### src/rtl/seq_gen_cmd_driver.sv
// Command front-end for sequence_gen: accepts tagged commands, sequences load/mode/order,
// waits for completion or timeout, returns one response and then pulses clear.
// Optional build macro: SEQ_GEN_CMD_DRIVER_ORDER_CHECK_EN (rejects order-0 commands at accept).
module seq_gen_cmd_driver #(
    parameter int DATA_W        = 64,
    parameter int ORDER_W       = 16,
    parameter int TIMEOUT_SLACK = 4
) (
    input  logic               clk,
    input  logic               reset_n,
    input  logic               cmd_valid_i,
    output logic               cmd_ready_o,
    input  logic               cmd_mode_i,
    input  logic [ORDER_W-1:0] cmd_order_i,
    input  logic [DATA_W-1:0]  cmd_data_i,
    output logic               fibonacci_o,
    output logic               triangle_o,
    output logic               load_o,
    output logic               clear_o,
    output logic [ORDER_W-1:0] order_o,
    output logic [DATA_W-1:0]  data_in_o,
    input  logic               done_i,
    input  logic [DATA_W-1:0]  data_out_i,
    input  logic               overflow_i,
    input  logic               error_i,
    output logic               rsp_valid_o,
    input  logic               rsp_ready_i,
    output logic [DATA_W-1:0]  rsp_data_o,
    output logic [1:0]         rsp_status_o,
    output logic               busy_o
);

    // state | meaning
    // IDLE  | ready for a command
    // LOAD1 | first load cycle, counter starts at 0
    // LOAD2 | second load cycle
    // WAIT  | sample error/overflow/done, watch for timeout
    // RESP  | hold response until rsp_ready
    // CLEAR | one-cycle clear to sequence_gen
    typedef enum logic [2:0] {
        S_IDLE, S_LOAD1, S_LOAD2, S_WAIT, S_RESP, S_CLEAR
    } state_t;

    localparam int               CNT_W   = ORDER_W + 4;
    localparam logic [CNT_W-1:0] CNT_ONE = CNT_W'(1);
    localparam logic [CNT_W-1:0] CNT_EXT = CNT_W'(TIMEOUT_SLACK + 2);
    localparam logic [1:0]       ST_OK   = 2'b00;
    localparam logic [1:0]       ST_OVF  = 2'b01;
    localparam logic [1:0]       ST_ERR  = 2'b10;
    localparam logic [1:0]       ST_TMO  = 2'b11;

    state_t              state_q, state_d;
    logic                mode_q, mode_d;
    logic [ORDER_W-1:0]  ord_q, ord_d;
    logic [DATA_W-1:0]   dat_q, dat_d;
    logic [CNT_W-1:0]    cnt_q, cnt_d, limit;
    logic [DATA_W-1:0]   rsp_data_q, rsp_data_d;
    logic [1:0]          rsp_status_q, rsp_status_d;
    logic                accept, reject, active_d;

    assign accept = cmd_valid_i && cmd_ready_o;
`ifdef SEQ_GEN_CMD_DRIVER_ORDER_CHECK_EN
    assign reject = accept && (cmd_order_i == '0);
`else
    assign reject = 1'b0;
`endif
    assign limit        = {4'b0000, ord_q} + CNT_EXT;
    assign rsp_data_o   = rsp_data_q;
    assign rsp_status_o = rsp_status_q;

    always_comb begin
        state_d      = state_q;
        mode_d       = mode_q;
        ord_d        = ord_q;
        dat_d        = dat_q;
        cnt_d        = cnt_q;
        rsp_data_d   = rsp_data_q;
        rsp_status_d = rsp_status_q;
        case (state_q)
            S_IDLE: begin
                if (reject) begin
                    state_d      = S_RESP;
                    rsp_status_d = ST_ERR;
                    rsp_data_d   = '0;
                end else if (accept) begin
                    state_d = S_LOAD1;
                    mode_d  = cmd_mode_i;
                    ord_d   = cmd_order_i;
                    dat_d   = cmd_data_i;
                    cnt_d   = '0;
                end
            end
            S_LOAD1: begin
                state_d = S_LOAD2;
                cnt_d   = cnt_q + CNT_ONE;
            end
            S_LOAD2: begin
                state_d = S_WAIT;
                cnt_d   = cnt_q + CNT_ONE;
            end
            S_WAIT: begin
                cnt_d = cnt_q + CNT_ONE;
                // data_out is only trusted on overflow/done; error never forwards it
                if (error_i) begin
                    state_d = S_RESP; rsp_status_d = ST_ERR; rsp_data_d = '0;
                end else if (overflow_i) begin
                    state_d = S_RESP; rsp_status_d = ST_OVF; rsp_data_d = data_out_i;
                end else if (done_i) begin
                    state_d = S_RESP; rsp_status_d = ST_OK;  rsp_data_d = data_out_i;
                end else if (cnt_q == limit) begin
                    state_d = S_RESP; rsp_status_d = ST_TMO; rsp_data_d = '0;
                end
            end
            S_RESP: begin
                if (rsp_ready_i) begin
                    state_d      = S_CLEAR;
                    rsp_data_d   = '0;
                    rsp_status_d = '0;
                end
            end
            S_CLEAR: begin
                state_d = S_IDLE;
                mode_d  = 1'b0;
                ord_d   = '0;
                dat_d   = '0;
                cnt_d   = '0;
            end
            default: state_d = S_IDLE;
        endcase
        active_d = (state_d == S_LOAD1) || (state_d == S_LOAD2) || (state_d == S_WAIT);
    end

    // Outputs are registered from the next state so they line up with state_q.
    always_ff @(posedge clk or negedge reset_n) begin
        if (!reset_n) begin
            state_q      <= S_IDLE;
            mode_q       <= 1'b0;
            ord_q        <= '0;
            dat_q        <= '0;
            cnt_q        <= '0;
            rsp_data_q   <= '0;
            rsp_status_q <= '0;
            cmd_ready_o  <= 1'b0;
            fibonacci_o  <= 1'b0;
            triangle_o   <= 1'b0;
            load_o       <= 1'b0;
            clear_o      <= 1'b0;
            order_o      <= '0;
            data_in_o    <= '0;
            rsp_valid_o  <= 1'b0;
            busy_o       <= 1'b0;
        end else begin
            state_q      <= state_d;
            mode_q       <= mode_d;
            ord_q        <= ord_d;
            dat_q        <= dat_d;
            cnt_q        <= cnt_d;
            rsp_data_q   <= rsp_data_d;
            rsp_status_q <= rsp_status_d;
            cmd_ready_o  <= (state_d == S_IDLE);
            fibonacci_o  <= active_d && !mode_d;
            triangle_o   <= active_d && mode_d;
            load_o       <= (state_d == S_LOAD1) || (state_d == S_LOAD2);
            clear_o      <= (state_d == S_CLEAR);
            order_o      <= active_d ? ord_d : '0;
            data_in_o    <= active_d ? dat_d : '0;
            rsp_valid_o  <= (state_d == S_RESP);
            busy_o       <= (state_d != S_IDLE);
        end
    end

endmodule

### config.mk
export PLATFORM = asap7
export DESIGN_NAME = seq_gen_cmd_driver
export DESIGN_NICKNAME = d
export VERILOG_FILES = /design/src/rtl/seq_gen_cmd_driver.sv
export SDC_FILE = /design/constraint.sdc
export NUM_CORES = 1
export LEC_CHECK = 0
export BUFFER_PORTS_ARGS = -buffer_cell BUFx2_ASAP7_75t_R
export CAP_MARGIN = 20
export CORE_ASPECT_RATIO = 1.25
export CORE_UTILIZATION = 40
export CORNER = WC
export CTS_CLUSTER_DIAMETER = 30
export DETAILED_ROUTE_END_ITERATION = 10
export GPL_TIMING_DRIVEN = 0
export PLACE_DENSITY = 0.72
export SLEW_MARGIN = 20
export SYNTH_ARGS = -nofsm -noshare
export SYNTH_HDL_FRONTEND = slang
export SYNTH_SLANG_ARGS = --single-unit
### constraint.sdc
# times in ps, capacitances in fF
create_clock -name clk -period 1290 [get_ports clk]
set_clock_uncertainty 15 [all_clocks]
set_input_delay 387 -clock clk [delete_from_list [all_inputs] [get_ports clk]]
set_output_delay 387 -clock clk [all_outputs]
set_load 1 [all_outputs]
==> qor.txt, run 1 <==
FLOORPLANNING
---------------------------------------------------------------------------------
Overall die height                                                        24.5 um
Number of standard-cell rows in the floorplan                                  83
Area of the core region                                                  402 um^2
IO Count                                                                      305
Area of the die                                                          490 um^2
Floorplan die width                                                       20.0 um
Initial Util                                                                40.3%

JOB
---------------------------------------------------------------------------------
Number of maximum-capacitance constraint violations                             0

SYNTHESIS
---------------------------------------------------------------------------------
Most common cell in the synthesized netlist                           DFFASRHQNx1
Share of Yosys cell area claimed by the top area cell type                  60.2%
Top post-synthesis cells by area                                     DFFASRHQNx1, INVx1, AO22x1
Post-synth top cells                                                 DFFASRHQNx1, INVx1, BUFx2
Post-Syn Instances                                                           1017
Number of synthesized register bits                                           257
Warnings, synthesis                                                             1
Area of the mapped netlist                                               162 um^2
Number of different library cells in the post-synthesis netlist                35
Synthesized area divided by synthesized cell count                     0.159 um^2
Seq/Total Area, Yosys                                                       60.2%
Share of flip-flops with an asynchronous set or reset                        100%
Main flop type after synthesis                                        DFFASRHQNx1
Cell taking the most area after synthesis                             DFFASRHQNx1

WORST SETUP PATH
---------------------------------------------------------------------------------
Critical path peak fanout                                                       8
Data arrival time of the worst path                                        825 ps
Worst reg2reg setup slack                                                  574 ps
Worst-path cell chain                                                BUFx2 > AO21x1 > AOI22x1 > OR5x1 > OR3x1 > OR5x1 > XOR2x2 > AND2x2
Worst R2R End                                                        rsp_data_o[62]
Biggest cell delay along the critical path                                 101 ps
Startpoint of the worst-slack reg-to-reg timing path                     ord_q[5]
Critical path endpoint category                                              flop
Required @ worst endpoint                                                 1355 ps
Type of element launching the critical path                             input pin
Length in cells of the worst reg-to-reg path                                   11
WP buf/inv                                                                      1
Cell with the largest stage delay on the worst path                         OR5x1
Category of the critical setup timing path                              in -> reg
Family with the most delay on the worst path                         simple AND/OR/NAND/NOR gates
Most common cell type on the critical path                                  OR5x1

ROUTE
---------------------------------------------------------------------------------
Count of antenna-violating nets left after detailed routing                     0
Routed wire length on M3                                                  1.69 mm
Routed M4 length                                                           443 um
DRC Markers                                                                     0
Wl on M2                                                                  1.25 mm
Post-detailed-route via-to-cell ratio                                        6.35
Post-DR wirelength/cell                                                   2.01 um
DRC marker count from the first detailed-route iteration                      289
Router iterations before antenna repair                                         4
Total number of vias                                                        11245
Final wirelength                                                          3.56 mm

PLACEMENT
---------------------------------------------------------------------------------
Final HPWL from detailed placement                                        2.71 mm
Count of input and output buffers                                             304
Post-Place Worst Slack                                                     417 ps
Final weighted congestion in routability-driven placement                   0.567

HOLD PATH
---------------------------------------------------------------------------------
Hold path depth                                                                 2
Path type of the worst min-delay path                                  reg -> reg
Min-delay src                                                           dat_q[14]
End point of the worst hold path                                        dat_q[14]

STA
---------------------------------------------------------------------------------
Endpoints failing hold                                                          0
Total setup violations reported at the end of the flow                          0
Headroom to the max-slew limit                                              57.6%
Unrepaired setup endpoints after global routing                             false
Max-slew violation count                                                        0
Post-layout min period                                                     760 ps
Final worst setup slack                                                    530 ps
Transition at the pin with the smallest max-transition slack               136 ps
Post-Route Setup TNS                                                         0 ps
Max frequency                                                            1320 MHz
Final worst-path cycle share                                                58.9%

FINISH
---------------------------------------------------------------------------------
Ratio of cells with drive above 1 in the final layout                       32.5%
Final core utilization                                                      51.6%
Layout Area Growth over Synthesis                                           28.0%
Number of antenna cells inserted                                                0
Layout net count                                                             1750

PWR
---------------------------------------------------------------------------------
Static leakage                                                            1940 nW
Max VDD drop                                                              1.66 mV
Pwr dens                                                             3920 nW/um^2

CLOCKING
---------------------------------------------------------------------------------
H-tree lvl count                                                                1
Register clock-pin slew on the reported worst setup and hold paths          23 ps
Deepest clock path buffer count                                                 3
Number of sinks driven by the clock tree                                      257
Clock buffers created by TritonCTS                                             15
Number of buffers added for setup after CTS                                     0
Root Driver                                                                 BUFx8
Total of hold buffers inserted after clock tree synthesis                       0
Clock network latency to the later pin of the worst-skew pair              117 ps
Cts repair resizes                                                              0
TritonCTS clock tree                                                        built

GLOBAL ROUTING
---------------------------------------------------------------------------------
GRT Residual Overflow                                                           0
Largest net degree at the start of global routing                              60
First-pass GRT wire length                                                5.56 mm
Vias in the first global route                                              10751
Global router's overall resource usage                                      8.71%

RUN STATUS
---------------------------------------------------------------------------------
Status                                                                  completed

[state kept, by name (all words and copies together), names as in the netlist, 2 cells and up]
signal and count:
dat_q 64, rsp_data_o 64, data_in_o 64, state_q 3, order_o 16, cnt_q 20, rsp_status_o 2, ord_q 16
[stage by stage]
step	hold WS (ps)	cells	total power [W]	area [um^2]
after floorplan	82.3	1273	0.000587	173
after global placement	84.7	1743	0.000686	200
after detailed placement	84.7	1747	0.000691	202
after CTS	85.2	1771	0.000818	207
after global routing	87.8	1771	0.000846	207
final	84.9	1771	0.000812	207
[where the power goes]
| group | switching, W | internal, W |
|---|---|---|
| Combinational | 0.000170 | 0.000190 |
| Sequential | 0.0000356 | 0.000289 |
| Clock | 0.0000610 | 0.0000646 |
[worst register-to-register path, delay by kind of cell (launching register included)]
| family | cells | stage delay (ps) |
|---|---|---|
| flops | 1 | 126 |
| simple gates | 5 | 339 |
| buf+inv | 3 | 98 |
| compound gates | 2 | 83 |
| xor+xnor | 1 | 48 |
[kinds of logic (layout without fill, tap and decap cells)]
kind of cell,count (synthesis),after routing,share of synthesized area [%]
buffers and inverters,378,710,13.5
and+or+nand+nor,175,175,9.90
DFF,257,257,60.2
xor gates and xnor gates,31,31,3.12
AOI/OAI and AO/OA,175,175,13.3
other,1,257,0.0270
[worst max path at each step]
| stage | cells after the start | slack, ps | to | startpoint |
|---|---|---|---|---|
| 2_1_floorplan | 7 | 471 | cnt_q[19] | cmd_valid_i |
| 3_3_place_gp | 1 | 84 | rsp_data_o[57] | reset_n |
| 3_5_place_dp | 8 | 417 | cnt_q[19] | cmd_valid_i |
| 4_1_cts | 8 | 535 | cnt_q[19] | cmd_valid_i |
| 5_1_grt | 8 | 524 | cnt_q[19] | cmd_valid_i |
| 6_report | 8 | 530 | cnt_q[19] | cmd_valid_i |
[cells in the final DEF, fill, tap and decap left out, types with 7 or more instances in the layout]
| master | n |
|---|---|
| AND2x2 | 12 |
| AND3x1 | 97 |
| AO21x1 | 7 |
| AO22x1 | 81 |
| AO32x1 | 65 |
| BUFx16f | 13 |
| BUFx2 | 405 |
| BUFx3 | 17 |
| BUFx6f | 10 |
| DFFASRHQNx1 | 257 |
| INVx1 | 247 |
| NAND2x1 | 16 |
| OA21x2 | 7 |
| OAI21x1 | 7 |
| OR3x1 | 18 |
| OR4x1 | 11 |
| TIEHIx1 | 257 |
| XNOR2x2 | 20 |
[area by class of cell]
type	count	area, um^2
fillers	2009	194
flip-flops and latches	257	97.4
multi-input cells	381	42.6
repair buffers	308	23.9
tie cells	257	11.2
plain buffers	131	11.1
inverters	247	10.8
clock buffers	19	5.00
well taps	166	4.84
clock inverters	5	0.408
[metal layers]
layer / track usage, % / vias up / part of all wire (%)
M2: 19.8 / 6168 / 35
M6: 0 / 0 / 0
M7: 0 / - / 0
M4: 3.01 / 152 / 12
M1: - / 4126 / -
M5: 2.49 / 0 / 5.0
M3: 17.5 / 799 / 47
(Power assumes the default switching activity.)
==> run 2: changes to the inputs <==
--- a/config.mk
+++ b/config.mk
@@ -13,7 +13,7 @@
 export CTS_CLUSTER_DIAMETER = 30
 export DETAILED_ROUTE_END_ITERATION = 10
 export GPL_TIMING_DRIVEN = 0
-export PLACE_DENSITY = 0.72
+export PLACE_DENSITY = 0.74
 export SLEW_MARGIN = 20
 export SYNTH_ARGS = -nofsm -noshare
 export SYNTH_HDL_FRONTEND = slang
==> constraint.sdc (replaced) <==
# times in ps, capacitances in fF
create_clock -name clk -period 680 [get_ports clk]
set_clock_uncertainty 15 [all_clocks]
set_input_delay 204 -clock clk [delete_from_list [all_inputs] [get_ports clk]]
set_output_delay 204 -clock clk [all_outputs]
set_load 1 [all_outputs]
==> qor.txt, run 2 (synthesis gave the netlist of run 1 again) <==
CLOCKING
---------------------------------------------------------------------------------
Clock buffers created by TritonCTS                                             15   unchanged
Root Driver                                                                 BUFx8
Register clock-pin slew on the reported worst setup and hold paths          25 ps   +2 ps
Total of hold buffers inserted after clock tree synthesis                       0   unchanged
Cts repair resizes                                                              0   unchanged
Deepest clock path buffer count                                                 3   unchanged
Number of sinks driven by the clock tree                                      257   unchanged
Clock network latency to the later pin of the worst-skew pair              118 ps   about the same
H-tree lvl count                                                                1   unchanged
TritonCTS clock tree                                                        built

WORST SETUP PATH
---------------------------------------------------------------------------------
Worst-path cell chain                                                BUFx6f > BUFx6f > XOR2x1 > AND5x1 > OA21x2 > AND4x1 > AND5x2 > AOI21x1 > OR3x2 > BUFx12f > BUFx12f > AO32x1 > BUFx3
Cell with the largest stage delay on the worst path                   DFFASRHQNx1
Data arrival time of the worst path                                        761 ps   -64 ps
Type of element launching the critical path                                  flop
WP buf/inv                                                                      5   +4
Family with the most delay on the worst path                         simple AND/OR/NAND/NOR gates
Required @ worst endpoint                                                  770 ps   -585 ps
Category of the critical setup timing path                             reg -> reg
Critical path peak fanout                                                      10   +2
Critical path endpoint category                                              flop
Biggest cell delay along the critical path                                  94 ps   -7 ps
Worst reg2reg setup slack                                                    9 ps   -566 ps

FLOORPLANNING
---------------------------------------------------------------------------------
Area of the die                                                          490 um^2   unchanged
Overall die height                                                        24.5 um   unchanged
Number of standard-cell rows in the floorplan                                  83   unchanged
Floorplan die width                                                       20.0 um   unchanged
Initial Util                                                                40.3%   unchanged
IO Count                                                                      305   unchanged
Area of the core region                                                  402 um^2   unchanged

ROUTE
---------------------------------------------------------------------------------
Post-detailed-route via-to-cell ratio                                        6.27   -1.3%
DRC Markers                                                                     0   unchanged
Count of antenna-violating nets left after detailed routing                     0   unchanged
Total number of vias                                                        11228   -0.15%
Final wirelength                                                          3.59 mm   +0.76%
Router iterations before antenna repair                                         4   unchanged
Post-DR wirelength/cell                                                   2.01 um   -0.37%
DRC marker count from the first detailed-route iteration                      221   -24%

GLOBAL ROUTING
---------------------------------------------------------------------------------
Largest net degree at the start of global routing                              57   -5.0%
GRT Residual Overflow                                                           0   unchanged
First-pass GRT wire length                                                5.52 mm   -0.83%
Global router's overall resource usage                                      8.68%   -0.025 points
Vias in the first global route                                              10529   -2.1%

STA
---------------------------------------------------------------------------------
Max-slew violation count                                                        0   unchanged
Transition at the pin with the smallest max-transition slack               129 ps   -6.79 ps
Total setup violations reported at the end of the flow                          0   unchanged
Headroom to the max-slew limit                                              59.8%   +2.1 points
Post-layout min period                                                     671 ps
Final worst setup slack                                                   8.89 ps   -522 ps
Unrepaired setup endpoints after global routing                              true
Max frequency                                                            1490 MHz
Final worst-path cycle share                                                98.7%
Endpoints failing hold                                                          0   unchanged
Final hold slack                                                          77.5 ps   -7.42 ps

JOB
---------------------------------------------------------------------------------
Number of maximum-capacitance constraint violations                             0   unchanged

FINISH
---------------------------------------------------------------------------------
Layout Area Growth over Synthesis                                           29.1%
Ratio of cells with drive above 1 in the final layout                       33.3%   +0.83 points
Most common cell after layout, fill and taps aside                          BUFx2
Commonest cells after routing, fill and taps aside                   BUFx2, DFFASRHQNx1, TIEHIx1, INVx1, AND3x1
Layout net count                                                             1771   +1.2%
Number of antenna cells inserted                                                0   unchanged
Final core utilization                                                      52.0%   +0.44 points
Fill cells                                                                   2014   +0.25%
Post-route cell area                                                     209 um^2   +0.85%

PLACEMENT
---------------------------------------------------------------------------------
Post-Place Worst Slack                                                   -38.6 ps   -455 ps
Final HPWL from detailed placement                                        2.72 mm   +0.34%
Count of input and output buffers                                             304   unchanged
Placed cell areas                                                        202 um^2   +0.16%
Final weighted congestion in routability-driven placement                   0.568   +0.28%

PWR
---------------------------------------------------------------------------------
Max VDD drop                                                              2.95 mV   +78%
Static leakage                                                            1970 nW   +1.6%
Pwr dens                                                             7420 nW/um^2   +89%

RUN STATUS
---------------------------------------------------------------------------------
Status                                                                  completed

HOLD PATH
---------------------------------------------------------------------------------
Path type of the worst min-delay path                                 in -> async

## run 2: changes by cell type in the layout (fill, tap and decap cells not counted)
cell / delta
INVx5: +1
BUFx4: +1
BUFx2: +17
INVx4: -1
BUFx16f: +1
BUFx3: +1
## run 2: timing repair
item	in CTS	in global routing
endpoints found under the setup margin	77	61
gates cloned	1	0
pin swaps	3	18
setup buffers	12	8
## run 2: where the power goes
part,internal [W],switching (W)
Clock,0.000122,0.000116
Sequential,0.000548,0.0000629
Combinational,0.000371,0.000329
## run 2: area by class of cell
class	instances	area [um^2]	area share, %
buffer	130	10.9	5.24
clock buffer	18	4.93	2.36
clock inverter	5	0.423	0.202
inverter	247	10.8	5.17
multi-input combinational	381	42.6	20.4
sequential	257	97.4	46.6
tap	166	4.84	2.32
tie	257	11.2	5.38
timing repair buffer	330	25.9	12.4
## run 2: layer usage
| layer | share of wire [%] | routed length (um) | global-route usage, % |
|---|---|---|---|
| M2 | 35 | 1260 | 19.8 |
| M5 | 5.5 | 197 | 2.78 |
| M3 | 47 | 1690 | 17.3 |
| M6 | 0 | 0 | 0 |
| M7 | 0 | 0 | 0 |
| M4 | 12 | 440 | 2.88 |
## run 2: metrics by stage
step | power (W) | cells | TNS [ps]
final | 0.00155 | 1791 | 0
after global routing | 0.00161 | 1791 | -75.2
after CTS | 0.00156 | 1784 | 0
after detailed placement | 0.00131 | 1748 | -1780
after global placement | 0.00130 | 1743 | -86454
after floorplan | 0.00111 | 1273 | 0
## run 2: path summary, 6_finish.rpt
kind / startpoint / to / cells past startpoint
max: ord_q[1] / rsp_data_o[52] / 13
min: reset_n / rsp_data_o[42] / 1
max reg2reg: ord_q[1] / rsp_data_o[52] / 13
min reg2reg: dat_q[46] / dat_q[46] / 2
max in group asynchronous: reset_n / data_in_o[15] / 3
min in group clk: dat_q[46] / dat_q[46] / 2
==> run 3: changes to the inputs <==
--- a/config.mk
+++ b/config.mk
@@ -5,15 +5,17 @@
 export SDC_FILE = /design/constraint.sdc
 export NUM_CORES = 1
 export LEC_CHECK = 0
+export ABC_AREA = 1
 export BUFFER_PORTS_ARGS = -buffer_cell BUFx2_ASAP7_75t_R
 export CAP_MARGIN = 20
 export CORE_ASPECT_RATIO = 1.25
 export CORE_UTILIZATION = 40
 export CORNER = WC
+export CTS_BUF_LIST = BUFx8_ASAP7_75t_R
 export CTS_CLUSTER_DIAMETER = 30
 export DETAILED_ROUTE_END_ITERATION = 10
 export GPL_TIMING_DRIVEN = 0
-export PLACE_DENSITY = 0.74
+export PLACE_DENSITY = 0.73
 export SLEW_MARGIN = 20
 export SYNTH_ARGS = -nofsm -noshare
 export SYNTH_HDL_FRONTEND = slang
==> qor.txt, run 3 <==
FINISH
---------------------------------------------------------------------------------
Number of antenna cells inserted                                                0   unchanged
Most common cell after layout, fill and taps aside                          BUFx2
Fill cells                                                                   2136   +6.1%
Count of non-filler cells in the finished layout                             2038   +14%
Ratio of cells with drive above 1 in the final layout                       33.9%   +0.61 points
Layout net count                                                             1994   +13%
Commonest cells after routing, fill and taps aside                   BUFx2, INVx1, DFFASRHQNx1, TIEHIx1, NOR2x2
Post-route cell area                                                     228 um^2   +9.1%
Layout Area Growth over Synthesis                                           27.4%

SYNTHESIS
---------------------------------------------------------------------------------
Warnings, synthesis                                                             1   unchanged
Post-synth top cells                                                 INVx1, DFFASRHQNx1, BUFx2
Top post-synthesis cells by area                                     DFFASRHQNx1, INVx1, NOR2x2
Post-Syn Instances                                                           1233   +21%
Cell taking the most area after synthesis                             DFFASRHQNx1
Most common cell in the synthesized netlist                                 INVx1
Number of different library cells in the post-synthesis netlist                34   -2.9%
Main flop type after synthesis                                        DFFASRHQNx1
Seq/Total Area, Yosys                                                       54.4%   -5.7 points
Synthesized area divided by synthesized cell count                     0.145 um^2   -8.8%
Number of synthesized register bits                                           257   unchanged
Share of Yosys cell area claimed by the top area cell type                  54.4%   -5.7 points
Area of the mapped netlist                                               179 um^2   +11%
Share of flip-flops with an asynchronous set or reset                        100%   unchanged

STA
---------------------------------------------------------------------------------
Endpoints failing hold                                                          0   unchanged
Transition at the pin with the smallest max-transition slack               123 ps   -5.38 ps
Final hold slack                                                          69.2 ps   -8.37 ps
Post-layout min period                                                     663 ps   -8.19 ps
Max frequency                                                            1510 MHz   +1.2%
Unrepaired setup endpoints after global routing                              true
Total setup violations reported at the end of the flow                          0   unchanged
Final worst setup slack                                                   17.1 ps   +8.19 ps
Final worst-path cycle share                                                97.5%   -1.2 points
Max-slew violation count                                                        0   unchanged
Headroom to the max-slew limit                                              61.4%   +1.7 points

ROUTE
---------------------------------------------------------------------------------
Count of antenna-violating nets left after detailed routing                     0   unchanged
Total number of vias                                                        12333   +9.8%
DRC marker count from the first detailed-route iteration                      248   +12%
DRC Markers                                                                     0   unchanged
Final wirelength                                                          3.86 mm   +7.4%
Post-DR wirelength/cell                                                   1.89 um   -5.6%
Router iterations before antenna repair                                         4   unchanged
Post-detailed-route via-to-cell ratio                                        6.05   -3.5%

JOB
---------------------------------------------------------------------------------
Number of maximum-capacitance constraint violations                             0   unchanged

PWR
---------------------------------------------------------------------------------
Static leakage                                                            2260 nW   +15%
P_int                                                                   0.00106 W   +1.7%
Switching Share                                                             38.9%   +6.1 points
Logic pwr share                                                             52.3%   +7.1 points
Part of the power in the clock network                                      15.9%   +0.6 points
Sequential group share of total power                                       31.8%   -7.6 points
Pwr Total                                                               0.00174 W   +12%
Max VDD drop                                                              2.91 mV   -1.5%
Net switching power of the design                                      0.000675 W   +33%
Pwr dens                                                             7610 nW/um^2   +2.6%

GLOBAL ROUTING
---------------------------------------------------------------------------------
Largest net degree at the start of global routing                              61   +7.0%
Global router's overall resource usage                                      8.48%   -0.20 points
Vias in the first global route                                              11653   +11%
First-pass GRT wire length                                                5.92 mm   +7.3%
GRT Residual Overflow                                                           0   unchanged

CLOCKING
---------------------------------------------------------------------------------
Register clock-pin slew on the reported worst setup and hold paths          24 ps   about the same
TritonCTS clock tree                                                        built
H-tree lvl count                                                                1   unchanged
Clock network latency to the later pin of the worst-skew pair              122 ps   +4 ps
Deepest clock path buffer count                                                 3   unchanged
Total of hold buffers inserted after clock tree synthesis                       0   unchanged
Root Driver                                                                 BUFx8
Number of sinks driven by the clock tree                                      257   unchanged
Clock buffers created by TritonCTS                                             30   +15

FLOORPLANNING
---------------------------------------------------------------------------------
Area of the core region                                                  443 um^2   +10%
Area of the die                                                          537 um^2   +9.5%
Floorplan die width                                                       20.9 um   +4.6%
Initial Util                                                                40.4%   +0.12 points
IO Count                                                                      305   unchanged
Overall die height                                                        25.6 um   +4.7%
Number of standard-cell rows in the floorplan                                  87   +4.8%

PLACEMENT
---------------------------------------------------------------------------------
Final weighted congestion in routability-driven placement                   0.567   -0.19%
Final HPWL from detailed placement                                        2.96 mm   +8.7%
Count of input and output buffers                                             304   unchanged
Post-Place Worst Slack                                                   -36.0 ps   +2.63 ps
Number of instances in the placed design                                     1971   +13%
Placed cell areas                                                        219 um^2   +8.4%

HOLD PATH
---------------------------------------------------------------------------------
Min-delay src                                                           cnt_q[19]
Hold path depth                                                                 1
End point of the worst hold path                                        cnt_q[19]
Path type of the worst min-delay path                                  reg -> reg

WORST SETUP PATH
---------------------------------------------------------------------------------
Critical path endpoint category                                              flop
Type of element launching the critical path                                  flop
Startpoint of the worst-slack reg-to-reg timing path                     ord_q[1]
Worst-path cell chain                                                BUFx6f > AOI21x1 > INVx3 > NOR2x2 > NAND2x1 > XOR2x2 > AOI21x1 > NAND3x1 > OAI21x1 > AOI21x1 > OAI21x1 > BUFx12f > BUFx12f > NOR2x2
Required @ worst endpoint                                                  754 ps   -16 ps
Category of the critical setup timing path                             reg -> reg
Critical path peak fanout                                                      11   +1
Cell with the largest stage delay on the worst path                   DFFASRHQNx1
Biggest cell delay along the critical path                                  92 ps   -2 ps
Most common cell type on the critical path                                AOI21x1
Worst reg2reg setup slack                                                   17 ps   +8 ps
Data arrival time of the worst path                                        737 ps   -24 ps
Worst R2R End                                                        data_in_o[6]
Length in cells of the worst reg-to-reg path                                   14   +1

RUN STATUS
---------------------------------------------------------------------------------
Status                                                                  completed

## run 3: per-stage QoR
step                      TNS [ps]  util (%)
after floorplan                  0         -
after global placement      -87802      49.1
after detailed placement     -2878      49.5
after CTS                        0      51.3
after global routing          -551      51.5
final                            0      51.5
## run 3: layer usage
layer  vias up  GRT usage (%)  routed length [um]
M7           -              0                   0
M6           0              0                   0
M5           2           2.13                 161
M4         150           3.65                 529
M3         810           17.3                1850
M2        6657           18.5                1320
M1        4714              -                   -
## run 3: power groups by stage
stage	Sequential [W]	Clock (W)	Combinational (W)
3_3_place_gp	0.000560	0	0.000885
5_1_grt	0.000559	0.000293	0.000958
2_1_floorplan	0.000552	0	0.000702
4_1_cts	0.000552	0.000281	0.000903
3_5_place_dp	0.000561	0	0.000895
6_report	0.000551	0.000276	0.000908
## run 3: what timing repair did
action,in CTS,in global routing
resized for setup,1,14
setup buffers,4,8
cloned,0,1
endpoints found under the setup margin,100,100
pin swaps,2,4
## run 3: cells by family after synthesis
| family | count (synthesis) | share of synthesized area (%) |
|---|---|---|
| compound gates | 198 | 11.8 |
| simple gates | 256 | 16.4 |
| buf+inv | 503 | 15.7 |
| other cells | 1 | 0.0244 |
| flops | 257 | 54.4 |
| xor+xnor | 18 | 1.62 |
## run 3: layout make-up
| class | count | area [um^2] | area share (%) |
|---|---|---|---|
| Timing Repair Buffer | 321 | 25.0 | 11.0 |
| Inverter | 354 | 15.5 | 6.81 |
| Multi-Input combinational cell | 472 | 53.4 | 23.4 |
| Tie cell | 257 | 11.2 | 4.93 |
| Clock buffer | 39 | 6.82 | 2.99 |
| Buffer | 149 | 12.8 | 5.62 |
| Sequential cell | 257 | 97.4 | 42.7 |
| Tap cell | 174 | 5.07 | 2.23 |
| Clock inverter | 15 | 0.729 | 0.320 |
## run 3: worst max path at each step
stage          startpoint        endpoint  slack (ps)
2_1_floorplan    ord_q[2]    data_in_o[0]          36
6_report         ord_q[1]    data_in_o[6]          17
3_5_place_dp     ord_q[2]  rsp_data_o[47]         -36
4_1_cts          ord_q[4]   data_in_o[54]           3
5_1_grt          ord_q[1]    data_in_o[6]         -15
3_3_place_gp      reset_n    data_in_o[1]        -357
## run 3: critical path, delay by kind of cell (launching register included)
family	cells	cell delay [ps]
AND/OR/NAND/NOR	4	130
buffers and inverters	4	149
flip-flops	1	92
XOR/XNOR	1	59
AO/OA/AOI/OAI	5	161
